`src/rtl/xsimbus_pkg.sv`:
```
// xsimbus_pkg: shared state encoding, bus direction constants and default device-ID width
package xsimbus_pkg;
  typedef enum logic [1:0] {IDLE, OWN, TURN} state_t;
  localparam logic RW_READ = 1'b0;
  localparam logic RW_WRITE = 1'b1;
  localparam int DEV_ID_W_DEF = 5;
endpackage

```
`src/rtl/xsimbus_rr_arbiter_if.sv`:
```
// xsimbus_rr_arbiter_if: master-side requests and arbitrated device-side bus of the xSimBus arbiter
interface xsimbus_rr_arbiter_if #(
  parameter int MASTERS = 4,
  parameter int ADDR_W = 32,
  parameter int DATA_W = 32,
  parameter int DEV_ID_W = xsimbus_pkg::DEV_ID_W_DEF
);
  localparam int MID_W = $clog2(MASTERS);
  localparam int NDEV = 2 ** DEV_ID_W;
  logic [MASTERS-1:0] req_in;
  logic [MASTERS-1:0] rw_in;
  logic [MASTERS*ADDR_W-1:0] addr_in;
  logic [MASTERS*DATA_W-1:0] wdata_in;
  logic [NDEV*DATA_W-1:0] dev_rdata_in;
  logic [MASTERS-1:0] grant_out;
  logic [MASTERS-1:0] hold_flag_out;
  logic [MID_W-1:0] master_id_out;
  logic [DEV_ID_W-1:0] device_id_out;
  logic [NDEV-1:0] dev_sel_out;
  logic [ADDR_W-1:0] addr_out;
  logic [DATA_W-1:0] wdata_out;
  logic rw_out;
  logic [DATA_W-1:0] rdata_out;
  logic busy_out;
  logic timeout_out;
  modport master (
    output req_in, rw_in, addr_in, wdata_in, dev_rdata_in,
    input grant_out, hold_flag_out, master_id_out, device_id_out, dev_sel_out,
    input addr_out, wdata_out, rw_out, rdata_out, busy_out, timeout_out
  );
  modport slave (
    input req_in, rw_in, addr_in, wdata_in, dev_rdata_in,
    output grant_out, hold_flag_out, master_id_out, device_id_out, dev_sel_out,
    output addr_out, wdata_out, rw_out, rdata_out, busy_out, timeout_out
  );
endinterface

```
`src/rtl/xsimbus_rr_picker.sv`:
```
// xsimbus_rr_picker: combinational rotating-priority picker, first requester at or after ptr wins
module xsimbus_rr_picker #(
  parameter int MASTERS = 4,
  parameter int MID_W = $clog2(MASTERS)
) (
  input  logic [MASTERS-1:0] req,
  input  logic [MID_W-1:0]   ptr,
  output logic [MASTERS-1:0] gnt,
  output logic [MID_W-1:0]   idx
);
  int best;
  always_comb begin
    gnt = '0;
    idx = '0;
    best = MASTERS;
    for (int i = 0; i < MASTERS; i++) begin
      if (req[i] && ((i + MASTERS - int'(ptr)) % MASTERS) < best) begin
        best = (i + MASTERS - int'(ptr)) % MASTERS;
        gnt = '0;
        gnt[i] = 1'b1;
        idx = MID_W'(i);
      end
    end
  end
endmodule

```
`src/rtl/xsimbus_rr_arbiter.sv`:
```
// xsimbus_rr_arbiter: round-robin xSimBus arbiter with address decode; XSIMBUS_TIMEOUT_EN adds forced release
module xsimbus_rr_arbiter #(
  parameter int MASTERS = 4,
  parameter int ADDR_W = 32,
  parameter int DATA_W = 32,
  parameter int DEV_ID_W = xsimbus_pkg::DEV_ID_W_DEF,
  parameter int TIMEOUT = 256
) (
  input logic clk,
  input logic rst,
  xsimbus_rr_arbiter_if.slave bus
);
  import xsimbus_pkg::*;
  localparam int MID_W = $clog2(MASTERS);
  localparam int NDEV = 2 ** DEV_ID_W;
  state_t state;
  logic [MASTERS-1:0] grant, pick_gnt;
  logic [MID_W-1:0] mid, pick_idx, rr_ptr;
  logic busy, tmo, granted, force_rel;
  logic [ADDR_W-1:0] addr;
  logic [DEV_ID_W-1:0] dev_id;
  xsimbus_rr_picker #(.MASTERS(MASTERS), .MID_W(MID_W)) picker (
    .req(bus.req_in),
    .ptr(rr_ptr),
    .gnt(pick_gnt),
    .idx(pick_idx)
  );
`ifdef XSIMBUS_TIMEOUT_EN
  localparam int CW = $clog2(TIMEOUT);
  logic [CW-1:0] cnt;
  // counter is zero outside OWN, so the limit can only match during an ownership
  always_ff @(posedge clk)
    cnt <= (rst || state != OWN || !bus.req_in[mid] || force_rel) ? '0 : cnt + 1'b1;
  assign force_rel = cnt == CW'(TIMEOUT - 1);
`else
  logic unused_timeout;
  assign unused_timeout = ^TIMEOUT;
  assign force_rel = 1'b0;
`endif
  always_ff @(posedge clk) begin
    if (rst) begin
      state <= IDLE;
      grant <= '0;
      mid <= '0;
      rr_ptr <= '0;
      busy <= 1'b0;
      tmo <= 1'b0;
    end else begin
      tmo <= 1'b0;
      case (state)
        IDLE: if (|bus.req_in) begin
          grant <= pick_gnt;
          mid <= pick_idx;
          busy <= 1'b1;
          state <= OWN;
        end
        OWN: if (!bus.req_in[mid] || force_rel) begin
          grant <= '0;
          mid <= '0;
          busy <= 1'b0;
          tmo <= force_rel && bus.req_in[mid];
          rr_ptr <= (mid == MID_W'(MASTERS - 1)) ? '0 : mid + 1'b1;
          state <= TURN;
        end
        default: state <= IDLE;
      endcase
    end
  end
  assign granted = |grant;
  assign addr = granted ? bus.addr_in[int'(mid)*ADDR_W +: ADDR_W] : '0;
  assign dev_id = addr[ADDR_W-1 -: DEV_ID_W];
  assign bus.grant_out = grant;
  assign bus.hold_flag_out = bus.req_in & ~grant;
  assign bus.master_id_out = mid;
  assign bus.device_id_out = dev_id;
  assign bus.dev_sel_out = granted ? NDEV'(1) << dev_id : '0;
  assign bus.addr_out = addr;
  assign bus.wdata_out = granted ? bus.wdata_in[int'(mid)*DATA_W +: DATA_W] : '0;
  assign bus.rw_out = granted ? bus.rw_in[mid] : RW_READ;
  assign bus.rdata_out = granted ? bus.dev_rdata_in[int'(dev_id)*DATA_W +: DATA_W] : '0;
  assign bus.busy_out = busy;
  assign bus.timeout_out = tmo;
endmodule

```
`src/flat_wrapper.sv`:
```
// flat-port wrapper written by rule: the top's interface ports become plain ports
module xsimbus_rr_arbiter_flat import xsimbus_pkg::*;
#(
  parameter int MASTERS = 4,
  parameter int ADDR_W = 32,
  parameter int DATA_W = 32,
  parameter int DEV_ID_W = xsimbus_pkg::DEV_ID_W_DEF,
  parameter int TIMEOUT = 256
)
  (clk, rst, bus_req_in, bus_rw_in, bus_addr_in, bus_wdata_in, bus_dev_rdata_in, bus_grant_out, bus_hold_flag_out, bus_master_id_out, bus_device_id_out, bus_dev_sel_out, bus_addr_out, bus_wdata_out, bus_rw_out, bus_rdata_out, bus_busy_out, bus_timeout_out);
  xsimbus_rr_arbiter_if #(.MASTERS(MASTERS), .ADDR_W(ADDR_W), .DATA_W(DATA_W), .DEV_ID_W(DEV_ID_W)) bus_i ();
  input logic clk;
  input logic rst;
  input wire logic [$bits(bus_i.req_in)-1:0] bus_req_in;
  input wire logic [$bits(bus_i.rw_in)-1:0] bus_rw_in;
  input wire logic [$bits(bus_i.addr_in)-1:0] bus_addr_in;
  input wire logic [$bits(bus_i.wdata_in)-1:0] bus_wdata_in;
  input wire logic [$bits(bus_i.dev_rdata_in)-1:0] bus_dev_rdata_in;
  output wire logic [$bits(bus_i.grant_out)-1:0] bus_grant_out;
  output wire logic [$bits(bus_i.hold_flag_out)-1:0] bus_hold_flag_out;
  output wire logic [$bits(bus_i.master_id_out)-1:0] bus_master_id_out;
  output wire logic [$bits(bus_i.device_id_out)-1:0] bus_device_id_out;
  output wire logic [$bits(bus_i.dev_sel_out)-1:0] bus_dev_sel_out;
  output wire logic [$bits(bus_i.addr_out)-1:0] bus_addr_out;
  output wire logic [$bits(bus_i.wdata_out)-1:0] bus_wdata_out;
  output wire logic [$bits(bus_i.rw_out)-1:0] bus_rw_out;
  output wire logic [$bits(bus_i.rdata_out)-1:0] bus_rdata_out;
  output wire logic [$bits(bus_i.busy_out)-1:0] bus_busy_out;
  output wire logic [$bits(bus_i.timeout_out)-1:0] bus_timeout_out;
  assign bus_i.req_in = bus_req_in;
  assign bus_i.rw_in = bus_rw_in;
  assign bus_i.addr_in = bus_addr_in;
  assign bus_i.wdata_in = bus_wdata_in;
  assign bus_i.dev_rdata_in = bus_dev_rdata_in;
  assign bus_grant_out = bus_i.grant_out;
  assign bus_hold_flag_out = bus_i.hold_flag_out;
  assign bus_master_id_out = bus_i.master_id_out;
  assign bus_device_id_out = bus_i.device_id_out;
  assign bus_dev_sel_out = bus_i.dev_sel_out;
  assign bus_addr_out = bus_i.addr_out;
  assign bus_wdata_out = bus_i.wdata_out;
  assign bus_rw_out = bus_i.rw_out;
  assign bus_rdata_out = bus_i.rdata_out;
  assign bus_busy_out = bus_i.busy_out;
  assign bus_timeout_out = bus_i.timeout_out;
  xsimbus_rr_arbiter #(.MASTERS(MASTERS), .ADDR_W(ADDR_W), .DATA_W(DATA_W), .DEV_ID_W(DEV_ID_W), .TIMEOUT(TIMEOUT)) u_core (.clk(clk), .rst(rst), .bus(bus_i));
endmodule
```
`config.mk`:
```
export PLATFORM = asap7
export DESIGN_NAME = xsimbus_rr_arbiter_flat
export DESIGN_NICKNAME = d
export VERILOG_FILES = /design/src/rtl/xsimbus_pkg.sv /design/src/rtl/xsimbus_rr_arbiter_if.sv /design/src/rtl/xsimbus_rr_picker.sv /design/src/rtl/xsimbus_rr_arbiter.sv /design/src/flat_wrapper.sv
export SDC_FILE = /design/constraint.sdc
export NUM_CORES = 1
export LEC_CHECK = 0
export ABC_AREA = 1
export BUFFER_PORTS_ARGS = -buffer_cell BUFx3_ASAP7_75t_R
export CAP_MARGIN = 20
export CORE_AREA = 1.5 1.5 47.7 47.9
export CORNER = TC
export DETAILED_ROUTE_END_ITERATION = 8
export DIE_AREA = 0 0 49.2 49.4
export SLEW_MARGIN = 10
export SYNTH_ARGS = -nofsm -noshare
export SYNTH_HDL_FRONTEND = slang
export SYNTH_SLANG_ARGS = --single-unit
export TNS_END_PERCENT = 50
```
`constraint.sdc`:
```
# times in ps, capacitances in fF
create_clock -name clk -period 330 [get_ports clk]
set_clock_uncertainty 15 [all_clocks]
set_input_delay 33 -clock clk [delete_from_list [all_inputs] [get_ports clk]]
set_output_delay 33 -clock clk [all_outputs]
set_load 3 [all_outputs]
```
==> After elaboration in Yosys (flattened, before gate mapping) <==
Index checks and enable logic that the tools add are counted.
W data, S select, Z words.
{ "classes": {"n_addsub": 5, "order_cmp": 5, "n_eq_ne": 4, "shifts": 4, "mux": 32, "bitwise_logic": 7, "reduce_logical": 15} }
{ "ops": {"columns": ["operator", "n"], "rows": [
  ["$shiftx A1024 B11 Y32", 1],
  ["$shiftx A128 B8 Y32", 2],
  ["$mux W32", 7],
  ["$lt A3 B32 Y1", 3],
  ["$shl A1 B5 Y32 const A", 1],
  ["$mux W4", 5],
  ["$sub A3 B2 Y4 const A", 4],
  ["$mux W2", 7],
  ["$pmux W2 S2", 2],
  ["$pmux W4 S2", 1],
  ["$reduce_or A2 Y1", 4],
  ["$reduce_or A4 Y1", 2],
  ["$mux W1", 7],
  ["$and A1 B1 Y1", 4],
  ["$and A4 B4 Y4", 1],
  ["$bmux W1 S2", 2],
  ["$logic_and A1 B1 Y1", 4],
  ["$lt A3 B4 Y1 const B", 1],
  ["$not A4 Y4", 1],
  ["$reduce_and A2 Y1", 2],
  ["$lt A2 B3 Y1 const B", 1],
  ["$reduce_and A3 Y1", 1],
  ["$add A2 B1 Y2 const B", 1],
  ["$eq A2 B1 Y1 const B", 1],
  ["7 further kinds", 7]
]} }
{ "totals": {"register_bits": 11, "in_bits": 1290, "elab_cells": 77} }

==> Depth between registers and ports, before layout <==
Gate-level depths: netlist (run 1).
{ "logic_depth": {"word_depth": 17, "ltp_mapped": 14, "depth_no_buf": 10} }

==> By module <==
Synthesis (run 1) repeated with hierarchy kept, for this count alone.
{ "hier_totals": {"cells_unflattened": 2802, "area_unflattened_um2": 278.901} }
{ "modules_own_cells": {"columns": ["mod", "instances", "cells_each", "area_per_inst_um2"], "rows": [
  ["xsimbus_rr_arbiter", 1, 2766, 275.577],
  ["xsimbus_rr_picker", 1, 36, 3.324]
]} }

==> Least setup slack after synthesis (run 1) <==
No wires, ideal clock.
{ "synth_timing": {"path_kind": "reg2out", "from": "reg u_core.mid[0] (netlist: u_core.bus.master_id_out[0])", "to": "out bus_dev_sel_out[0]", "arrival_ps": 329.5, "required_time_ps": 282.0, "setup_slack_ps": -47.5, "stages_incl_launch_ff": 12, "path_cell_list": "DFFHQNx1 > BUFx3 > OA21x2 > OAI21x1 > OAI21x1 > AND2x2 > BUFx6f > INVx2 > BUFx3 > BUFx4f > BUFx2 > AND4x1"} }
{ "synth_via": {"elab_chain_len": 4} }
{ "synth_rtl": {"columns": ["element", "line_no", "rtl"], "rows": [
  ["start, declared", "xsimbus_rr_arbiter.sv:18", "logic [MID_W-1:0] mid, pick_idx, rr_ptr;"],
  ["start signal, assigned", "xsimbus_rr_arbiter.sv:53", "mid <= pick_idx;"],
  ["$shiftx A128 B8 Y32", "xsimbus_rr_arbiter.sv:70", "assign addr = granted ? bus.addr_in[int'(mid)*ADDR_W +: ADDR_W] : '0;"],
  ["$mux W32", "xsimbus_rr_arbiter.sv:70", null],
  ["$shl A1 B5 Y32", "xsimbus_rr_arbiter.sv:76", "assign bus.dev_sel_out = granted ? NDEV'(1) << dev_id : '0;"],
  ["$mux W32", "xsimbus_rr_arbiter.sv:76", null],
  ["end, declared", "flat_wrapper.sv:23", "output wire logic [$bits(bus_i.dev_sel_out)-1:0] bus_dev_sel_out;"]
]} }
No other way between the ends.

==> Worst setup path after layout (run 1) <==
{ "layout_timing": {"from": "reg u_core.mid[0] (netlist: u_core.bus.master_id_out[0])", "to": "out bus_rdata_out[16]"} }
{ "layout_via": {"elab_chain_len": 4} }
{ "layout_rtl": {"columns": ["element", "line_no", "rtl"], "rows": [
  ["$shiftx A128 B8 Y32", "xsimbus_rr_arbiter.sv:70", null],
  ["$mux W32", "xsimbus_rr_arbiter.sv:70", null],
  ["$shiftx A1024 B11 Y32", "xsimbus_rr_arbiter.sv:80", "assign bus.rdata_out = granted ? bus.dev_rdata_in[int'(dev_id)*DATA_W +: DATA_W] : '0;"],
  ["$mux W32", "xsimbus_rr_arbiter.sv:80", null],
  ["end, declared", "flat_wrapper.sv:27", "output wire logic [$bits(bus_i.rdata_out)-1:0] bus_rdata_out;"]
]} }
No other way between the ends.

==> results of run 1 <==
Yosys cell counts, types with 9 or more instances:
library cell  instances  share of area [%]
DFFHQNx1             11                1.2
AOI21x1             654                 28
OAI21x1             332                 14
AND3x1               20               0.63
AND2x2               16               0.51
BUFx3                55                1.7
BUFx2               203                5.4
INVx1                21               0.33
NOR2x1               21               0.66
BUFx4                11               0.41
OA21x2              311                 11
NAND2x1            1073                 34
BUFx5                 9               0.38
report_power, final:
part	internal (W)	total (W)	switching, W
logic	0.00143	0.00318	0.00175
clock network	0.0000752	0.0000958	0.0000206
registers	0.0000469	0.0000510	0.00000413
total	0.00155	0.00333	0.00178
how the worst max path moves through the flow:
stage	depth (start not counted)	slack (ps)	to	from
after floorplan	13	-26	bus_rdata_out[2]	u_core.bus.master_id_out[0]$_SDFFE_PP0P_
after global placement	14	-184	bus_rdata_out[27]	u_core.bus.master_id_out[0]$_SDFFE_PP0P_
after detailed placement	14	-184	bus_rdata_out[27]	u_core.bus.master_id_out[0]$_SDFFE_PP0P_
after CTS	15	-198	bus_rdata_out[5]	u_core.bus.master_id_out[0]$_SDFFE_PP0P_
after global routing	13	-210	bus_rdata_out[16]	u_core.bus.master_id_out[0]$_SDFFE_PP0P_
final	13	-188	bus_rdata_out[16]	u_core.bus.master_id_out[0]$_SDFFE_PP0P_
placed cells by master, fill, tap and decap left out, types with 3 or more instances in the layout:
master	instances
BUFx4f	20
NAND2x1	1047
OA21x2	311
BUFx10	7
BUFx12f	66
DFFHQNx1	9
OA211x2	4
AND2x4	4
BUFx3	1626
OAI21x1	332
NAND2x2	26
OR4x1	4
INVx3	3
NOR2x2	3
NOR2x1	19
AND2x2	12
OR2x2	3
BUFx16f	7
AOI21x1	654
INVx1	19
AND4x2	8
BUFx6f	156
AND3x1	18
cell families after synthesis:
kind of cell | Yosys count | synth area share (%)
AO/OA/AOI/OAI | 1304 | 53.4
AND/OR/NAND/NOR | 1150 | 36.5
buffers and inverters | 314 | 8.83
flip-flops | 11 | 1.16
XOR/XNOR | 1 | 0.0580
other | 1 | 0.0158
area by class of cell:
type	count	area (sq um)
sequential	11	3.25
timing repair buffer	1885	188
tap	428	12.5
multi-input combinational	2455	251
inverter	26	1.85
tie	1	0.0437
clock buffer	4	1.17
fill	9309	1670
flip-flops by register name, indices dropped and copies added (netlist names):
name and cells:
u_core.state 2, u_core.rr_ptr 2, u_core.bus.master_id_out 2, u_core.bus.busy_out 1
u_core.bus.grant_out 4
timing repair:
| item | 4_1_cts | 5_1_grt |
|---|---|---|
| pin swaps | 104 | 71 |
| hold buffers | 1 | 0 |
| hold endpoints to repair | 6 | 0 |
| setup endpoints to repair | 147 | 144 |
| setup buffers | 57 | 29 |
| cloned | 11 | 3 |
| gates resized for setup | 210 | 57 |
worst max-delay path, stage by stage, from the launching register on:
cell and delay, ps:
DFFHQNx3 78, BUFx6f 28, OR2x2 25, NAND2x1 14, AOI21x1 16, BUFx3 34, BUFx12f 31, NAND2x1 32
AOI21x1 15, OAI21x1 24, AOI21x1 22, OAI21x1 27, NAND2x1 15, BUFx3 23
per-layer routing:
layer | vias to the layer above | track usage, %
M7 | - | 0
M4 | 1026 | 6.08
M2 | 18100 | 19.0
M6 | 0 | 0
M3 | 3034 | 17.6
M5 | 6 | 5.99
M1 | 12600 | -
through the flow:
stage               util (%)  power [W]  setup TNS (ps)  setup slack (ps)
floorplan                  -    0.00193           -1335             -26.0
finish                  21.5    0.00333          -13527              -188
global placement        20.2    0.00299          -10105              -184
global route            21.5    0.00347          -15054              -210
detailed placement      20.2    0.00300          -10221              -184
CTS                     21.2    0.00329          -12280              -198
==> flow_metrics.tcl, run 1 <==
set metrics [dict create \
    coreArea_sq_um 2130 \
    fin_nets 5673 \
    grt_max_degree 63 \
    track_usage_pct 9.80 \
    hpwl_mm 18.8 \
    rows 171 \
    r2r_end "u_core.bus.master_id_out[0]$_SDFFE_PP0P_" \
    drtPass1Iterations 4 \
    clk_pin_slew_ps 8 \
    wl_mm 20.9 \
    ff2ff_setup_slack_ps -43 \
    dr.first_iter.drc_count 296 \
    wl_m2_mm 6.89 \
    setup_violations 144 \
    end_kind "output pin" \
    maxSlewHeadroom_pct 50.6 \
    synth_area_sq_um 276 \
    start_util_pct 13.0 \
    synthCells 2781 \
    fin_area_sq_um 458 \
    die_w_um 49.2 \
    area_growth_pct 65.7 \
    cp_max_fo 30 \
    wl_m3_mm 8.66 \
    pin_count 1436 \
    cts_max_level 1 \
    clock_latency_ps 38 \
    route.detailed.drc 0 \
    n_antenna_cell 0 \
    rr_startpoint "u_core.bus.master_id_out[0]$_SDFFE_PP0P_" \
    whs_endpoint "u_core.bus.grant_out[1]$_SDFFE_PP0P_" \
    placed_area_sq_um 432 \
    peakVddDrop_mv 2.50 \
    final_cells 4810 \
    ff2ff_path_depth 12 \
    violations "negative setup slack" \
    p_leak_nw 503 \
    yosys_warnings 1 \
    synth-main-ff-cell "DFFHQNx1" \
    num_vias 34800 \
    wire_per_inst_um 4.34 \
    gp_congestion 0.655 \
    drtAntennaViolNets 0 \
    ys_seq_elements 11 \
    rsz0062_at_grt "true" \
    grt_pass1_vias 32900 \
    cts_buffers 3 \
    via_per_inst 7.23 \
    required_ps 282 \
    overflow 0 \
    die_area_sq_um 2430 \
    fmax_mhz 1930 \
    max_slew.worst_pin.slew_ps 158 \
    cts_root_buffer "BUFx16f" \
    clock_sinks 11 \
    hold_viol_final 0 \
    synth_fp_nets 4071 \
    powerDensity_nw_per_um2 7260 \
    critPathKind "flip-flop to output pin" \
    cts_buffer_depth 2 \
    hold_depth 3 \
    status "finished with violations" \
    drv_slew 0 \
    synthArstFlopShare_pct 0 \
    dp.cells 4707 \
    io_buffers 1434 \
    grt_pass1_wl_mm 26.8 \
    die_h_um 49.4 \
    finalCriticalPeriod_ps 518 \
    hold_class "input port to flip-flop" \
    cp-start-kind "flip-flop" \
    synth_cell_types 29 \
    holdWs_ps 23.6 \
    drive_above_1_share_pct 51.8 \
    maxCapViolations 0 \
    holdCritStartpoint "rst" \
    period_share_pct 157 \
    avgSynthCellArea_sq_um 0.0994 \
    arrival_ps 470 \
    setup_slack_ps -188 \
    ys_seq_area_share_pct 1.16 \
    cts_tree "done" \
    wl_m4_mm 2.99 \
]
Note: power is estimated with default switching activity, not from simulation.
==> inputs of run 2 (changes only) <==
--- a/config.mk
+++ b/config.mk
@@ -17,3 +17,2 @@
 export SYNTH_HDL_FRONTEND = slang
 export SYNTH_SLANG_ARGS = --single-unit
-export TNS_END_PERCENT = 50
==> constraint.sdc (replaced) <==
# times in ps, capacitances in fF
create_clock -name clk -period 330 [get_ports clk]
set_clock_uncertainty 15 [all_clocks]
set_input_delay 66 -clock clk [delete_from_list [all_inputs] [get_ports clk]]
set_output_delay 66 -clock clk [all_outputs]
set_load 3 [all_outputs]
==> run 2 against run 1 <==
  * The run still ends with negative setup slack unresolved
  * Maximum frequency fell by 8.2%
  * Non-clock buffer count rose by 22
  * Final cell count rose by 0.48%
  * Clock power rose by 1%
  * Sequential share of layout area barely moved
  * Sequential cell count did not move
  * Register-to-register slack got worse by 19 ps
  * Worst hold slack improved by 11 ps
  * Routed wire length rose by 0.46%
  * Core utilization rose by 0.69 points
  * Power rose by 3.7%
  * Critical path depth rose by 2
  * Critical endpoint is now bus_rdata_out[1]
  * Largest power group unchanged
==> flow_metrics.tcl, run 2 (same netlist as run 1, synthesis figures left out) <==
set metrics [dict create \
    track_usage_pct 9.73 \
    coreArea_sq_um 2130 \
    maxCapViolations 0 \
    cts_max_level 1 \
    clock_sinks 11 \
    cp-start-kind "flip-flop" \
    clk_pin_slew_ps 9 \
    fmax_mhz 1770 \
    max_stage_delay_ps 85 \
    drtAntennaViolNets 0 \
    rows 171 \
    maxSlewHeadroom_pct 54.9 \
    max_slew.worst_pin.slew_ps 144 \
    post-place-ws_ps -229 \
    ff2ff_path_depth 14 \
    grt_max_degree 64 \
    violations "negative setup slack" \
    io_buffers 1434 \
    n_antenna_cell 0 \
    fin_tns_setup_ps -20187 \
    hold_depth 2 \
    path_cells "BUFx6f > OAI21x1 > NOR2x1 > OAI21x1 > BUFx10 > BUFx12f > BUFx12f > BUFx6f > NAND2x1 > AOI21x1 > OAI21x1 > AOI21x1 > OAI21x1 > NAND2x1 > BUFx3" \
    layout_common_cells "1547 x BUFx3, 1035 x NAND2x1, 654 x AOI21x1" \
    drtPass1Iterations 4 \
    die_area_sq_um 2430 \
    fin_nets 5696 \
    ff2ff_setup_slack_ps -61 \
    start_util_pct 13.0 \
    whs_endpoint "u_core.bus.grant_out[1]$_SDFFE_PP0P_" \
    wl_m4_mm 2.98 \
    r2r_end "u_core.bus.master_id_out[1]$_SDFFE_PP0P_" \
    arrival_ps 483 \
    cts_buffers 3 \
    critPathKind "flip-flop to output pin" \
    cts_hold_buffers 0 \
    rsz0062_at_grt "true" \
    holdCritStartpoint "rst" \
    rr_startpoint "u_core.bus.master_id_out[0]$_SDFFE_PP0P_" \
    area_growth_pct 71.0 \
    status "finished with violations" \
    hpwl_mm 18.7 \
    mostFrequentLayoutCell "BUFx3" \
    grt_pass1_vias 32800 \
    cts_buffer_depth 2 \
    hold_viol_final 0 \
    setup_slack_ps -234 \
    powerDensity_nw_per_um2 7300 \
    pin_count 1436 \
    clock_latency_ps 39 \
    die_h_um 49.4 \
    cts_root_buffer "BUFx16f" \
    crit_slowest_cell "DFFHQNx3" \
    wl_m2_mm 6.79 \
    setup_violations 147 \
    dp.cells 4681 \
    period_share_pct 171 \
    hold_class "input port to flip-flop" \
    cpMostUsedCell "OAI21x1" \
    drive_above_1_share_pct 52.8 \
    gp_congestion 0.653 \
    dr.first_iter.drc_count 333 \
    required_ps 249 \
    peakVddDrop_mv 2.32 \
    route.detailed.drc 0 \
    final_cells 4833 \
    largest_register_ffs 4 \
    cts_tree "done" \
    fin_area_sq_um 473 \
    via_per_inst 7.28 \
    grt_pass1_wl_mm 26.6 \
    overflow 0 \
    wl_m3_mm 8.71 \
    p_leak_nw 541 \
    finalCriticalPeriod_ps 564 \
    drv_slew 0 \
    placed_area_sq_um 430 \
    wire_per_inst_um 4.34 \
    cp_max_fo 8 \
    wl_mm 21.0 \
    num_vias 35200 \
    die_w_um 49.2 \
    end_kind "output pin" \
]
-- run 2: worst max path at each step --
stage / start / end
3_5_place_dp: u_core.bus.master_id_out[0]$_SDFFE_PP0P_ / bus_rdata_out[1]
5_1_grt: u_core.bus.master_id_out[0]$_SDFFE_PP0P_ / bus_rdata_out[31]
6_report: u_core.bus.master_id_out[0]$_SDFFE_PP0P_ / bus_rdata_out[1]
2_1_floorplan: u_core.bus.master_id_out[0]$_SDFFE_PP0P_ / bus_rdata_out[5]
3_3_place_gp: u_core.bus.master_id_out[0]$_SDFFE_PP0P_ / bus_rdata_out[1]
4_1_cts: u_core.bus.master_id_out[0]$_SDFFE_PP0P_ / bus_rdata_out[1]
-- run 2: critical path: cells and delay by family, from the launching register on --
kind                   cells  cell delay (ps)
AND/OR/NAND/NOR            3               59
buffers and inverters      6              159
flip-flops                 1               85
AO/OA/AOI/OAI              6              113
-- run 2: per-layer routing --
layer  GRT usage [%]  up-vias  part of all wire, %
M7                 0        -                    0
M4              5.91     1002                   14
M3              17.3     3140                   42
M2              18.6    18400                   32
M5              6.49       16                   12
M6                 0        0               0.0095
M1                 -    12600                    -
-- run 2: final cells by class --
| cell class | count | area (sq um) |
|---|---|---|
| Clock buffer | 4 | 1.17 |
| Fill cell | 9280 | 1660 |
| Inverter | 26 | 1.87 |
| Multi-Input combinational cell | 2455 | 253 |
| Sequential cell | 11 | 3.25 |
| Tap cell | 428 | 12.5 |
| Tie cell | 1 | 0.0437 |
| Timing Repair Buffer | 1907 | 201 |
| Timing Repair inverter | 1 | 0.146 |
-- run 2: report_power, final --
part	internal, W	switching (W)
combinational	0.00152	0.00178
sequential	0.0000469	0.00000430
clock	0.0000752	0.0000219
total	0.00164	0.00181
-- run 2: through the flow --
| stage | util (%) | total power [W] | hold slack (ps) |
|---|---|---|---|
| after floorplan | - | 0.00195 | 68.9 |
| after global placement | 20.2 | 0.00295 | 66.9 |
| after detailed placement | 20.2 | 0.00296 | 67.4 |
| after CTS | 21.3 | 0.00328 | 30.3 |
| after global routing | 22.2 | 0.00359 | 36.9 |
| final | 22.2 | 0.00345 | 34.3 |
-- run 2: what timing repair did --
action | in CTS | in global routing
setup endpoints to repair | 147 | 146
resized for setup | 285 | 245
setup buffers | 61 | 69
pin swaps | 66 | 136
gates cloned | 10 | 16
